[src/rtl/prog_loader.sv]
// Streams a program image (address, length, data[, checksum]) into RAM and then releases the CPU
// from reset. Define CHECKSUM_EN to add the trailing checksum byte and the ERR state.
module prog_loader #(
  parameter int unsigned ADDR_W = 8,
  parameter int unsigned DATA_W = 8
) (
  input  logic              clk,
  input  logic              rst,
  input  logic              start,
  input  logic              in_valid,
  input  logic [DATA_W-1:0] in_data,
  output logic              in_ready,
  output logic              mem_we,
  output logic [ADDR_W-1:0] mem_addr,
  output logic [DATA_W-1:0] mem_data,
  output logic              cpu_rst_n,
  output logic              busy,
  output logic              done,
  output logic              err
);

  typedef enum logic [2:0] {
    StIdle,
    StAddr,
    StLen,
    StData,
    StDone
`ifdef CHECKSUM_EN
    ,
    StCsum,
    StErr
`endif
  } state_e;

  // Count is one bit wider so a length byte of 0 can mean a full 2^ADDR_W transfer.
  localparam logic [ADDR_W:0] CntOne = {{ADDR_W{1'b0}}, 1'b1};
  localparam logic [ADDR_W:0] CntMax = {1'b1, {ADDR_W{1'b0}}};

  state_e              state_q, state_d;
  logic [ADDR_W-1:0]   ptr_q, ptr_d;
  logic [ADDR_W:0]     cnt_q, cnt_d;
  logic                mem_we_q, mem_we_d;
  logic [ADDR_W-1:0]   mem_addr_q, mem_addr_d;
  logic [DATA_W-1:0]   mem_data_q, mem_data_d;
  logic                xfer;
  logic [ADDR_W-1:0]   in_addr;

  assign xfer    = in_valid & in_ready;
  assign in_addr = ADDR_W'(in_data);

`ifdef CHECKSUM_EN
  logic [7:0] sum_q, sum_d;
  logic [7:0] in_byte;
  logic [7:0] sum_chk;

  assign in_byte = 8'(in_data);
  assign sum_chk = sum_q + in_byte;

  always_comb begin
    sum_d = sum_q;
    if (state_q == StIdle || state_q == StDone || state_q == StErr) begin
      sum_d = '0;
    end else if (xfer && state_q != StCsum) begin
      sum_d = sum_chk;
    end
  end

  always_ff @(posedge clk) begin
    if (rst) sum_q <= '0;
    else     sum_q <= sum_d;
  end
`endif

  // State register
  always_ff @(posedge clk) begin
    if (rst) state_q <= StIdle;
    else     state_q <= state_d;
  end

  // Next-state logic
  always_comb begin
    state_d = state_q;
    unique case (state_q)
      StIdle, StDone: if (start) state_d = StAddr;
      StAddr:         if (xfer) state_d = StLen;
      StLen:          if (xfer) state_d = StData;
      StData: begin
        if (xfer && cnt_q == CntOne) begin
`ifdef CHECKSUM_EN
          state_d = StCsum;
`else
          state_d = StDone;
`endif
        end
      end
`ifdef CHECKSUM_EN
      StCsum:         if (xfer) state_d = (sum_chk == 8'd0) ? StDone : StErr;
      StErr:          if (start) state_d = StAddr;
`endif
      default:        state_d = StIdle;
    endcase
  end

  // Datapath next-state: pointer, count and the one-cycle-delayed RAM write.
  always_comb begin
    ptr_d      = ptr_q;
    cnt_d      = cnt_q;
    mem_we_d   = 1'b0;
    mem_addr_d = mem_addr_q;
    mem_data_d = mem_data_q;
    if (xfer && state_q == StAddr) begin
      ptr_d = in_addr;
    end
    if (xfer && state_q == StLen) begin
      cnt_d = (in_addr == '0) ? CntMax : {1'b0, in_addr};
    end
    if (xfer && state_q == StData) begin
      mem_we_d   = 1'b1;
      mem_addr_d = ptr_q;
      mem_data_d = in_data;
      ptr_d      = ptr_q + ADDR_W'(1);
      cnt_d      = cnt_q - CntOne;
    end
  end

  always_ff @(posedge clk) begin
    if (rst) begin
      ptr_q      <= '0;
      cnt_q      <= '0;
      mem_we_q   <= 1'b0;
      mem_addr_q <= '0;
      mem_data_q <= '0;
    end else begin
      ptr_q      <= ptr_d;
      cnt_q      <= cnt_d;
      mem_we_q   <= mem_we_d;
      mem_addr_q <= mem_addr_d;
      mem_data_q <= mem_data_d;
    end
  end

  assign mem_we   = mem_we_q;
  assign mem_addr = mem_addr_q;
  assign mem_data = mem_data_q;

  // Output decode
  always_comb begin
    in_ready  = 1'b0;
    busy      = 1'b0;
    done      = 1'b0;
    err       = 1'b0;
    cpu_rst_n = 1'b0;
    unique case (state_q)
      StAddr, StLen, StData: begin
        in_ready = 1'b1;
        busy     = 1'b1;
      end
      StDone: begin
        done      = 1'b1;
        cpu_rst_n = 1'b1;
      end
`ifdef CHECKSUM_EN
      StCsum: begin
        in_ready = 1'b1;
        busy     = 1'b1;
      end
      StErr:   err = 1'b1;
`endif
      default: ;
    endcase
  end

endmodule

[config.mk]
export PLATFORM = asap7
export DESIGN_NAME = prog_loader
export DESIGN_NICKNAME = d
export VERILOG_FILES = /design/src/rtl/prog_loader.sv
export SDC_FILE = /design/constraint.sdc
export NUM_CORES = 1
export LEC_CHECK = 0
export ABC_AREA = 1
export BUFFER_PORTS_ARGS = -buffer_cell BUFx2_ASAP7_75t_R
export CAP_MARGIN = 20
export CORE_MARGIN = 1
export CORE_UTILIZATION = 58
export CORNER = TC
export CTS_CLUSTER_SIZE = 16
export DETAILED_ROUTE_END_ITERATION = 8
export GPL_TIMING_DRIVEN = 0
export PLACE_DENSITY = 0.82
export SYNTH_ARGS = -nofsm -noshare
export SYNTH_HDL_FRONTEND = slang
export SYNTH_SLANG_ARGS = --single-unit
[constraint.sdc]
# times in ps, capacitances in fF
create_clock -name clk -period 260 [get_ports clk]
set_input_delay 65 -clock clk [delete_from_list [all_inputs] [get_ports clk]]
set_output_delay 65 -clock clk [all_outputs]
set_load 10 [all_outputs]
==> results.json, run 1 <==
{
  "wl_per_cell_microns": 1.63,
  "peakVddDrop_v": 0.00411,
  "setup_tns_ps": -70.5,
  "maxSlewViolCount": 0,
  "num_io_pins": 34,
  "status": "finished, violations left",
  "initial_utilization": 0.613,
  "dr_total_vias": 2395,
  "synthTopCellsByArea": "DFFHQNx1, OA21x2, AOI21x1",
  "seq_area_frac_synth": 0.344,
  "gp_congestion": 0.505,
  "grt_start_max_net_pins": 12,
  "io_buffers": 31,
  "synthAdderAreaFrac": 0,
  "synth_warnings": 1,
  "clk_latency_ps": 54,
  "slew_headroom": 0.801,
  "postCtsHoldBufs": 0,
  "cap_violations": 0,
  "root_buffer": "BUFx2",
  "synthSimpleGateAreaFrac": 0.187,
  "dieArea_sq_um": 87.4,
  "whs_path_depth": 3,
  "min-delay-path-class": "input pin to flip-flop",
  "yosys.area_share.xor_xnor": 0.0153,
  "final_nets": 331,
  "layout-drive-gt1-share": 0.431,
  "synth_compound_area_frac": 0.338,
  "drt_iter0_markers": 33,
  "die_w_microns": 9.35,
  "clockBufferDepth": 2,
  "grt_use_total": 0.0815,
  "worst-path-max-fanout": 3,
  "grt_overflow": 0,
  "r2r_slack_ps": -5,
  "fp.dieH_microns": 9.35,
  "core_sq_um": 51.2,
  "postSynthCellCount": 261,
  "vias_per_cell": 6.44,
  "hold_viol_final": 0,
  "synth_top_area_frac": 0.344,
  "final_core_util": 0.760,
  "period_share": 1.08,
  "hold_end": "ptr_q[4]$_SDFFE_PP0P_",
  "powerDensity_mw_per_mm2": 19200,
  "r2r_end": "ptr_q[3]$_SDFFE_PP0P_",
  "cts_tree": "done",
  "fill_cells": 263,
  "crit_path_start_kind": "flip-flop",
  "clock_sink_count": 37,
  "setup_viol": 11,
  "synth-seq-cells": 37,
  "period_minus_slack_ps": 280,
  "criticalPathCategory": "flip-flop to output pin",
  "r2r_cells": 10,
  "numCtsBuffers": 5,
  "violations": "negative setup slack",
  "rsz0062_at_grt": "yes",
  "fin_ws_ps": -20.3,
  "worstMarginPinSlew_ps": 63.7,
  "maxClockFrequency_mhz": 3570,
  "routed_wl_microns": 607,
  "htree_levels": 2,
  "endpoint_kind": "output pin",
  "drtPass1Iterations": 3,
  "synth_comb_area_leader": "compound AO/OA/AOI/OAI gates",
  "hpwl_microns": 408,
  "crit-reg2reg-launch": "state_q[1]$_SDFFE_PP0P_",
  "arrival_ps": 215,
  "power_leakage_uw": 0.0401,
  "grt_pass1_vias": 2115,
  "layout_common_cells": "OA21x2, BUFx2, INVx1, DFFHQNx1, AOI21x1",
  "rows": 26,
  "synth_area_sq_um": 31.3,
  "syn_to_final_growth_pct": 24.0,
  "route.detailed.drc": 0,
  "clk_pin_slew_ps": 36,
  "synth_top_area_cell": "DFFHQNx1",
  "syn_area_per_cell_sq_um": 0.120,
  "hp-start": "in_data[4]",
  "diodes": 0,
  "synth_cell_types": 26,
  "fin_skew_ps": 5.26,
  "grt_pass1_wl_microns": 913,
  "cp.required_ps": 195,
  "syn_nets": 273,
  "ant_nets": 0
}
final cells by class:
class / count / area (sq um) / area share
Buffer: 16 / 1.82 / 0.0469
Clock buffer: 8 / 0.948 / 0.0244
Inverter: 44 / 2.08 / 0.0536
Multi-Input combinational cell: 164 / 17.3 / 0.445
Sequential cell: 37 / 10.8 / 0.277
Tap cell: 52 / 1.52 / 0.0390
Tie cell: 1 / 0.0437 / 0.00112
Timing Repair Buffer: 50 / 4.37 / 0.112
what timing repair did:
action,4_1_cts,5_1_grt
gates resized for setup,24,16
setup buffers,7,7
endpoints found under the setup margin,4,33
cloned,0,6
pin swaps,5,6
per-layer routing:
| metal | wire, microns | track usage |
|---|---|---|
| M2 | 240 | 0.187 |
| M7 | 0 | 0 |
| M6 | 0 | 0 |
| M4 | 62 | 0.0300 |
| M5 | 16 | 0.0235 |
| M3 | 288 | 0.157 |
kinds of logic (layout without fill, tap and decap cells):
| kind of cell | Yosys count | in the layout |
|---|---|---|
| AO/OA/AOI/OAI | 98 | 98 |
| AND/OR/NAND/NOR | 62 | 63 |
| buffers and inverters | 60 | 118 |
| flip-flops | 37 | 37 |
| XOR/XNOR | 3 | 3 |
| other | 1 | 1 |
cells in the mapped netlist:
| master | instances |
|---|---|
| AND4x1 | 1 |
| BUFx2 | 8 |
| BUFx4f | 2 |
| AOI21x1 | 26 |
| AOI22x1 | 1 |
| AND2x2 | 8 |
| OR3x1 | 3 |
| INVx2 | 2 |
| XOR2x2 | 3 |
| INVx3 | 1 |
| BUFx3 | 2 |
| OAI21x1 | 7 |
| NOR2x1 | 20 |
| NAND2x1 | 14 |
| DFFHQNx1 | 37 |
| AO21x1 | 20 |
| NAND2x2 | 2 |
| BUFx6f | 4 |
| INVx4 | 1 |
| AOI221x1 | 2 |
| NAND3x1 | 4 |
| AND3x1 | 10 |
| TIELOx1 | 1 |
| OA21x2 | 40 |
| AOI211x1 | 2 |
| INVx1 | 40 |
how the worst max path moves through the flow:
| stage | slack, ps | from | to |
|---|---|---|---|
| after floorplan | -14 | state_q[0]$_SDFFE_PP0P_ | in_ready |
| after global placement | 10 | state_q[1]$_SDFFE_PP0P_ | mem_addr[4]$_SDFFE_PP0P_ |
| after detailed placement | 10 | state_q[1]$_SDFFE_PP0P_ | mem_addr[4]$_SDFFE_PP0P_ |
| after CTS | -16 | state_q[1]$_SDFFE_PP0P_ | in_ready |
| after global routing | -26 | state_q[2]$_SDFFE_PP0P_ | done |
| final | -20 | state_q[2]$_SDFFE_PP0P_ | done |
metrics by stage:
step | hold slack, ps | total power, uW | std cells | cell area (sq um) | setup slack, ps
floorplan | 56.8 | 531 | 261 | 31.3 | -14.2
global placement | 59.0 | 568 | 344 | 35.1 | 9.66
detailed placement | 58.7 | 570 | 344 | 35.1 | 10.3
CTS | 34.6 | 726 | 359 | 37.3 | -16.0
global route | 32.7 | 766 | 372 | 38.9 | -25.5
finish | 35.5 | 746 | 372 | 38.9 | -20.3
critical path, stage by stage, from the launching register on:
cell	delay (ps)
DFFHQNx1	65
INVx2	19
AND3x2	34
BUFx3	20
BUFx6f	22
sequential cells by signal (all words and copies together) (netlist names):
register  cells
mem_we        1
mem_addr      8
mem_data      8
cnt_q         9
ptr_q         8
state_q       3
power breakdown:
part / switching (uW) / internal (uW)
Sequential: 24.5 / 217
Clock: 57.5 / 65.1
Combinational: 219 / 164
(Power assumes the default switching activity.)
==> inputs of run 2 (changes only) <==
- ABC_AREA: 1 -> 0
- CORE_UTILIZATION: 58 -> 57
- PLACE_DENSITY: 0.82 -> 0.81
- REMOVE_ABC_BUFFERS: default -> 1
==> run 2 against run 1 <==
The run still ends with negative setup slack unresolved. Critical path depth is 1 lower. Worst setup slack improved by 7.5 ps. Via count decreased by 4.6%. Clock-buffer cell count shrank 1. Global-route usage barely moved. Clock skew down 0.93 ps. Sequential cell count unchanged. First-iteration DRC count up 18%. Combinational power down 27%. Fmax is 2.8% higher. Critical endpoint is now in_ready.
==> results.json, run 2 <==
{
  "status": "finished, violations left",
  "violations": "negative setup slack",
  "criticalPathCategory": "flip-flop to output pin",
  "combPwrFrac": 0.478,
  "r2r_slack_ps": 2,
  "path_buf_inv": 1,
  "crit_path_start_kind": "flip-flop",
  "synth-async-reset-ratio": 0,
  "synthTopCellsByArea": "DFFHQNx1, OA211x2, NAND2x1",
  "period_share": 1.05,
  "synth_warnings": 1,
  "hold_viol_final": 0,
  "wl_m3_microns": 285,
  "dieArea_sq_um": 85.3,
  "startpoint": "state_q[0]$_SDFFE_PP0P_",
  "slew_headroom": 0.378,
  "clk_latency_ps": 53,
  "cp.required_ps": 195,
  "maxClockFrequency_mhz": 3670,
  "layout_common_cells": "BUFx2, INVx1, DFFHQNx1",
  "drt-m2-wl_microns": 226,
  "synth-seq-cells": 37,
  "hp-start": "rst",
  "htree_levels": 2,
  "hpwl_microns": 359,
  "grt_pass1_vias": 2077,
  "crit-reg2reg-launch": "state_q[1]$_SDFFE_PP0P_",
  "cp_top_family": "flip-flops",
  "slowest_delay_ps": 78,
  "power_leakage_uw": 0.0344,
  "io_buffers": 32,
  "power_frac_seq": 0.378,
  "synth-main-ff-cell": "DFFHQNx1",
  "clockBufferDepth": 2,
  "synth_top_area_frac": 0.362,
  "peakVddDrop_v": 0.00352,
  "wl_m4_microns": 58,
  "crit_slowest_cell": "DFFHQNx2",
  "postCtsHoldBufs": 0,
  "highest_layer": "M5",
  "path_cells": "NAND2x2 > AND2x4 > BUFx6f",
  "grt_pass1_wl_microns": 910,
  "core_sq_um": 50.4,
  "clock_sink_count": 37,
  "rows": 26,
  "grt_overflow": 0,
  "syn_to_final_growth_pct": 15.9,
  "routed_wl_microns": 590,
  "min-delay-path-class": "input pin to flip-flop",
  "p_clk_frac": 0.144,
  "num_io_pins": 34,
  "fp.dieH_microns": 9.24,
  "worstMarginPinSlew_ps": 199,
  "synth_cell_types": 34,
  "intPower_uw": 356,
  "powerDensity_mw_per_mm2": 17000,
  "r2r_end": "ptr_q[7]$_SDFFE_PP0P_",
  "vias_per_cell": 6.94,
  "yosys-top-cells-count": "DFFHQNx1, INVx1, OA211x2",
  "cap_violations": 0,
  "final_nets": 289,
  "seq_area_frac_synth": 0.362,
  "grt_start_max_net_pins": 35,
  "r2r_cells": 5,
  "wl_per_cell_microns": 1.79,
  "initial_utilization": 0.592,
  "setup_tns_ps": -44.3,
  "cts_tree": "done",
  "yosysMostFrequentCell": "DFFHQNx1",
  "endpoint_kind": "output pin",
  "ant_nets": 0,
  "die_w_microns": 9.24,
  "cp.depth": 3,
  "root_buffer": "BUFx2",
  "numCtsBuffers": 5,
  "synth_area_sq_um": 29.8,
  "synth_top_area_cell": "DFFHQNx1",
  "largest-register": "cnt_q",
  "arrival_ps": 208,
  "syn_area_per_cell_sq_um": 0.122,
  "switching_share": 0.392,
  "diodes": 0,
  "final_common_cell": "BUFx2",
  "grt_use_total": 0.0812,
  "period_minus_slack_ps": 273,
  "whs_ps": 32.2,
  "gp_congestion": 0.504,
  "dr_total_vias": 2284,
  "worst-path-max-fanout": 3,
  "clk_pin_slew_ps": 33,
  "fin_ws_ps": -12.8,
  "cp-endpoint": "in_ready",
  "maxSlewViolCount": 0,
  "dp_worst_setup_slack_ps": -136,
  "setup_viol": 4,
  "postSynthCellCount": 244,
  "largest_register_ffs": 9,
  "fin_skew_ps": 4.32,
  "p_switching_uw": 230,
  "layout-drive-gt1-share": 0.444,
  "drt_iter0_markers": 39,
  "drtPass1Iterations": 4,
  "route.detailed.drc": 0,
  "rsz0062_at_grt": "yes"
}
run 2: changes by cell type in the layout (fill, tap and decap cells not counted), sizes merged, moves of 8 or more:
cell / change
NOR2: -8
OA211: +21
AOI21: -19
BUF: -22
OA21: -29
INV: -12
OR2: +9
run 2: worst reg2reg max path, delay by kind of cell (launching register included):
family / cells / stage delay, ps
flip-flops: 1 / 79
AND/OR/NAND/NOR: 3 / 124
AO/OA/AOI/OAI: 2 / 44
run 2: what timing repair did:
item / in CTS / in global routing
gates resized for setup: 22 / 4
setup buffers: 8 / 5
endpoints found under the setup margin: 40 / 13
gates cloned: 1 / 1
pin swaps: 2 / 2
run 2: cell type report:
class,count,area (sq um)
Multi-Input combinational cell,155,16.3
Fill cell,278,15.8
Sequential cell,37,10.9
Timing Repair Buffer,45,3.94
Tap cell,52,1.52
Inverter,32,1.40
Clock buffer,7,0.554
Tie cell,1,0.0437
run 2: stage by stage:
step / cell area (sq um) / power, uW / utilization / std cells
final: 34.6 / 586 / 0.686 / 329
after global routing: 34.6 / 601 / 0.686 / 329
after CTS: 33.8 / 569 / 0.670 / 323
after detailed placement: 31.8 / 454 / 0.630 / 307
after global placement: 31.8 / 452 / 0.630 / 307
after floorplan: 27.9 / 419 / - / 223
run 2: cell families (layout without fill, tap and decap cells):
family / after synthesis / after routing / synth area share
other cells: 1 / 1 / 0.00147
buf+inv: 53 / 84 / 0.111
simple gates: 81 / 83 / 0.252
compound gates: 72 / 72 / 0.274
flops: 37 / 37 / 0.362
run 2: routing by layer:
layer	up-vias	GRT usage
M4	25	0.0276
M6	0	0
M1	907	-
M7	-	0
M5	0	0.0253
M2	1209	0.180
M3	143	0.160
run 2: power groups by stage:
stage | sequential [uW] | clock [uW] | combinational [uW]
final | 222 | 84.3 | 280
after global placement | 243 | 0 | 209
after global routing | 223 | 88.4 | 290
after floorplan | 239 | 0 | 180
after detailed placement | 243 | 0 | 210
after CTS | 222 | 84.2 | 263
run 2: how the worst min path moves through the flow:
stage	slack, ps	end	cells after the start
floorplan	56	mem_addr[6]$_SDFFE_PP0P_	1
global placement	59	mem_addr[6]$_SDFFE_PP0P_	1
detailed placement	59	mem_addr[6]$_SDFFE_PP0P_	1
CTS	32	cnt_q[8]$_SDFFE_PP0P_	2
global route	30	cnt_q[8]$_SDFFE_PP0P_	2
finish	32	cnt_q[8]$_SDFFE_PP0P_	2
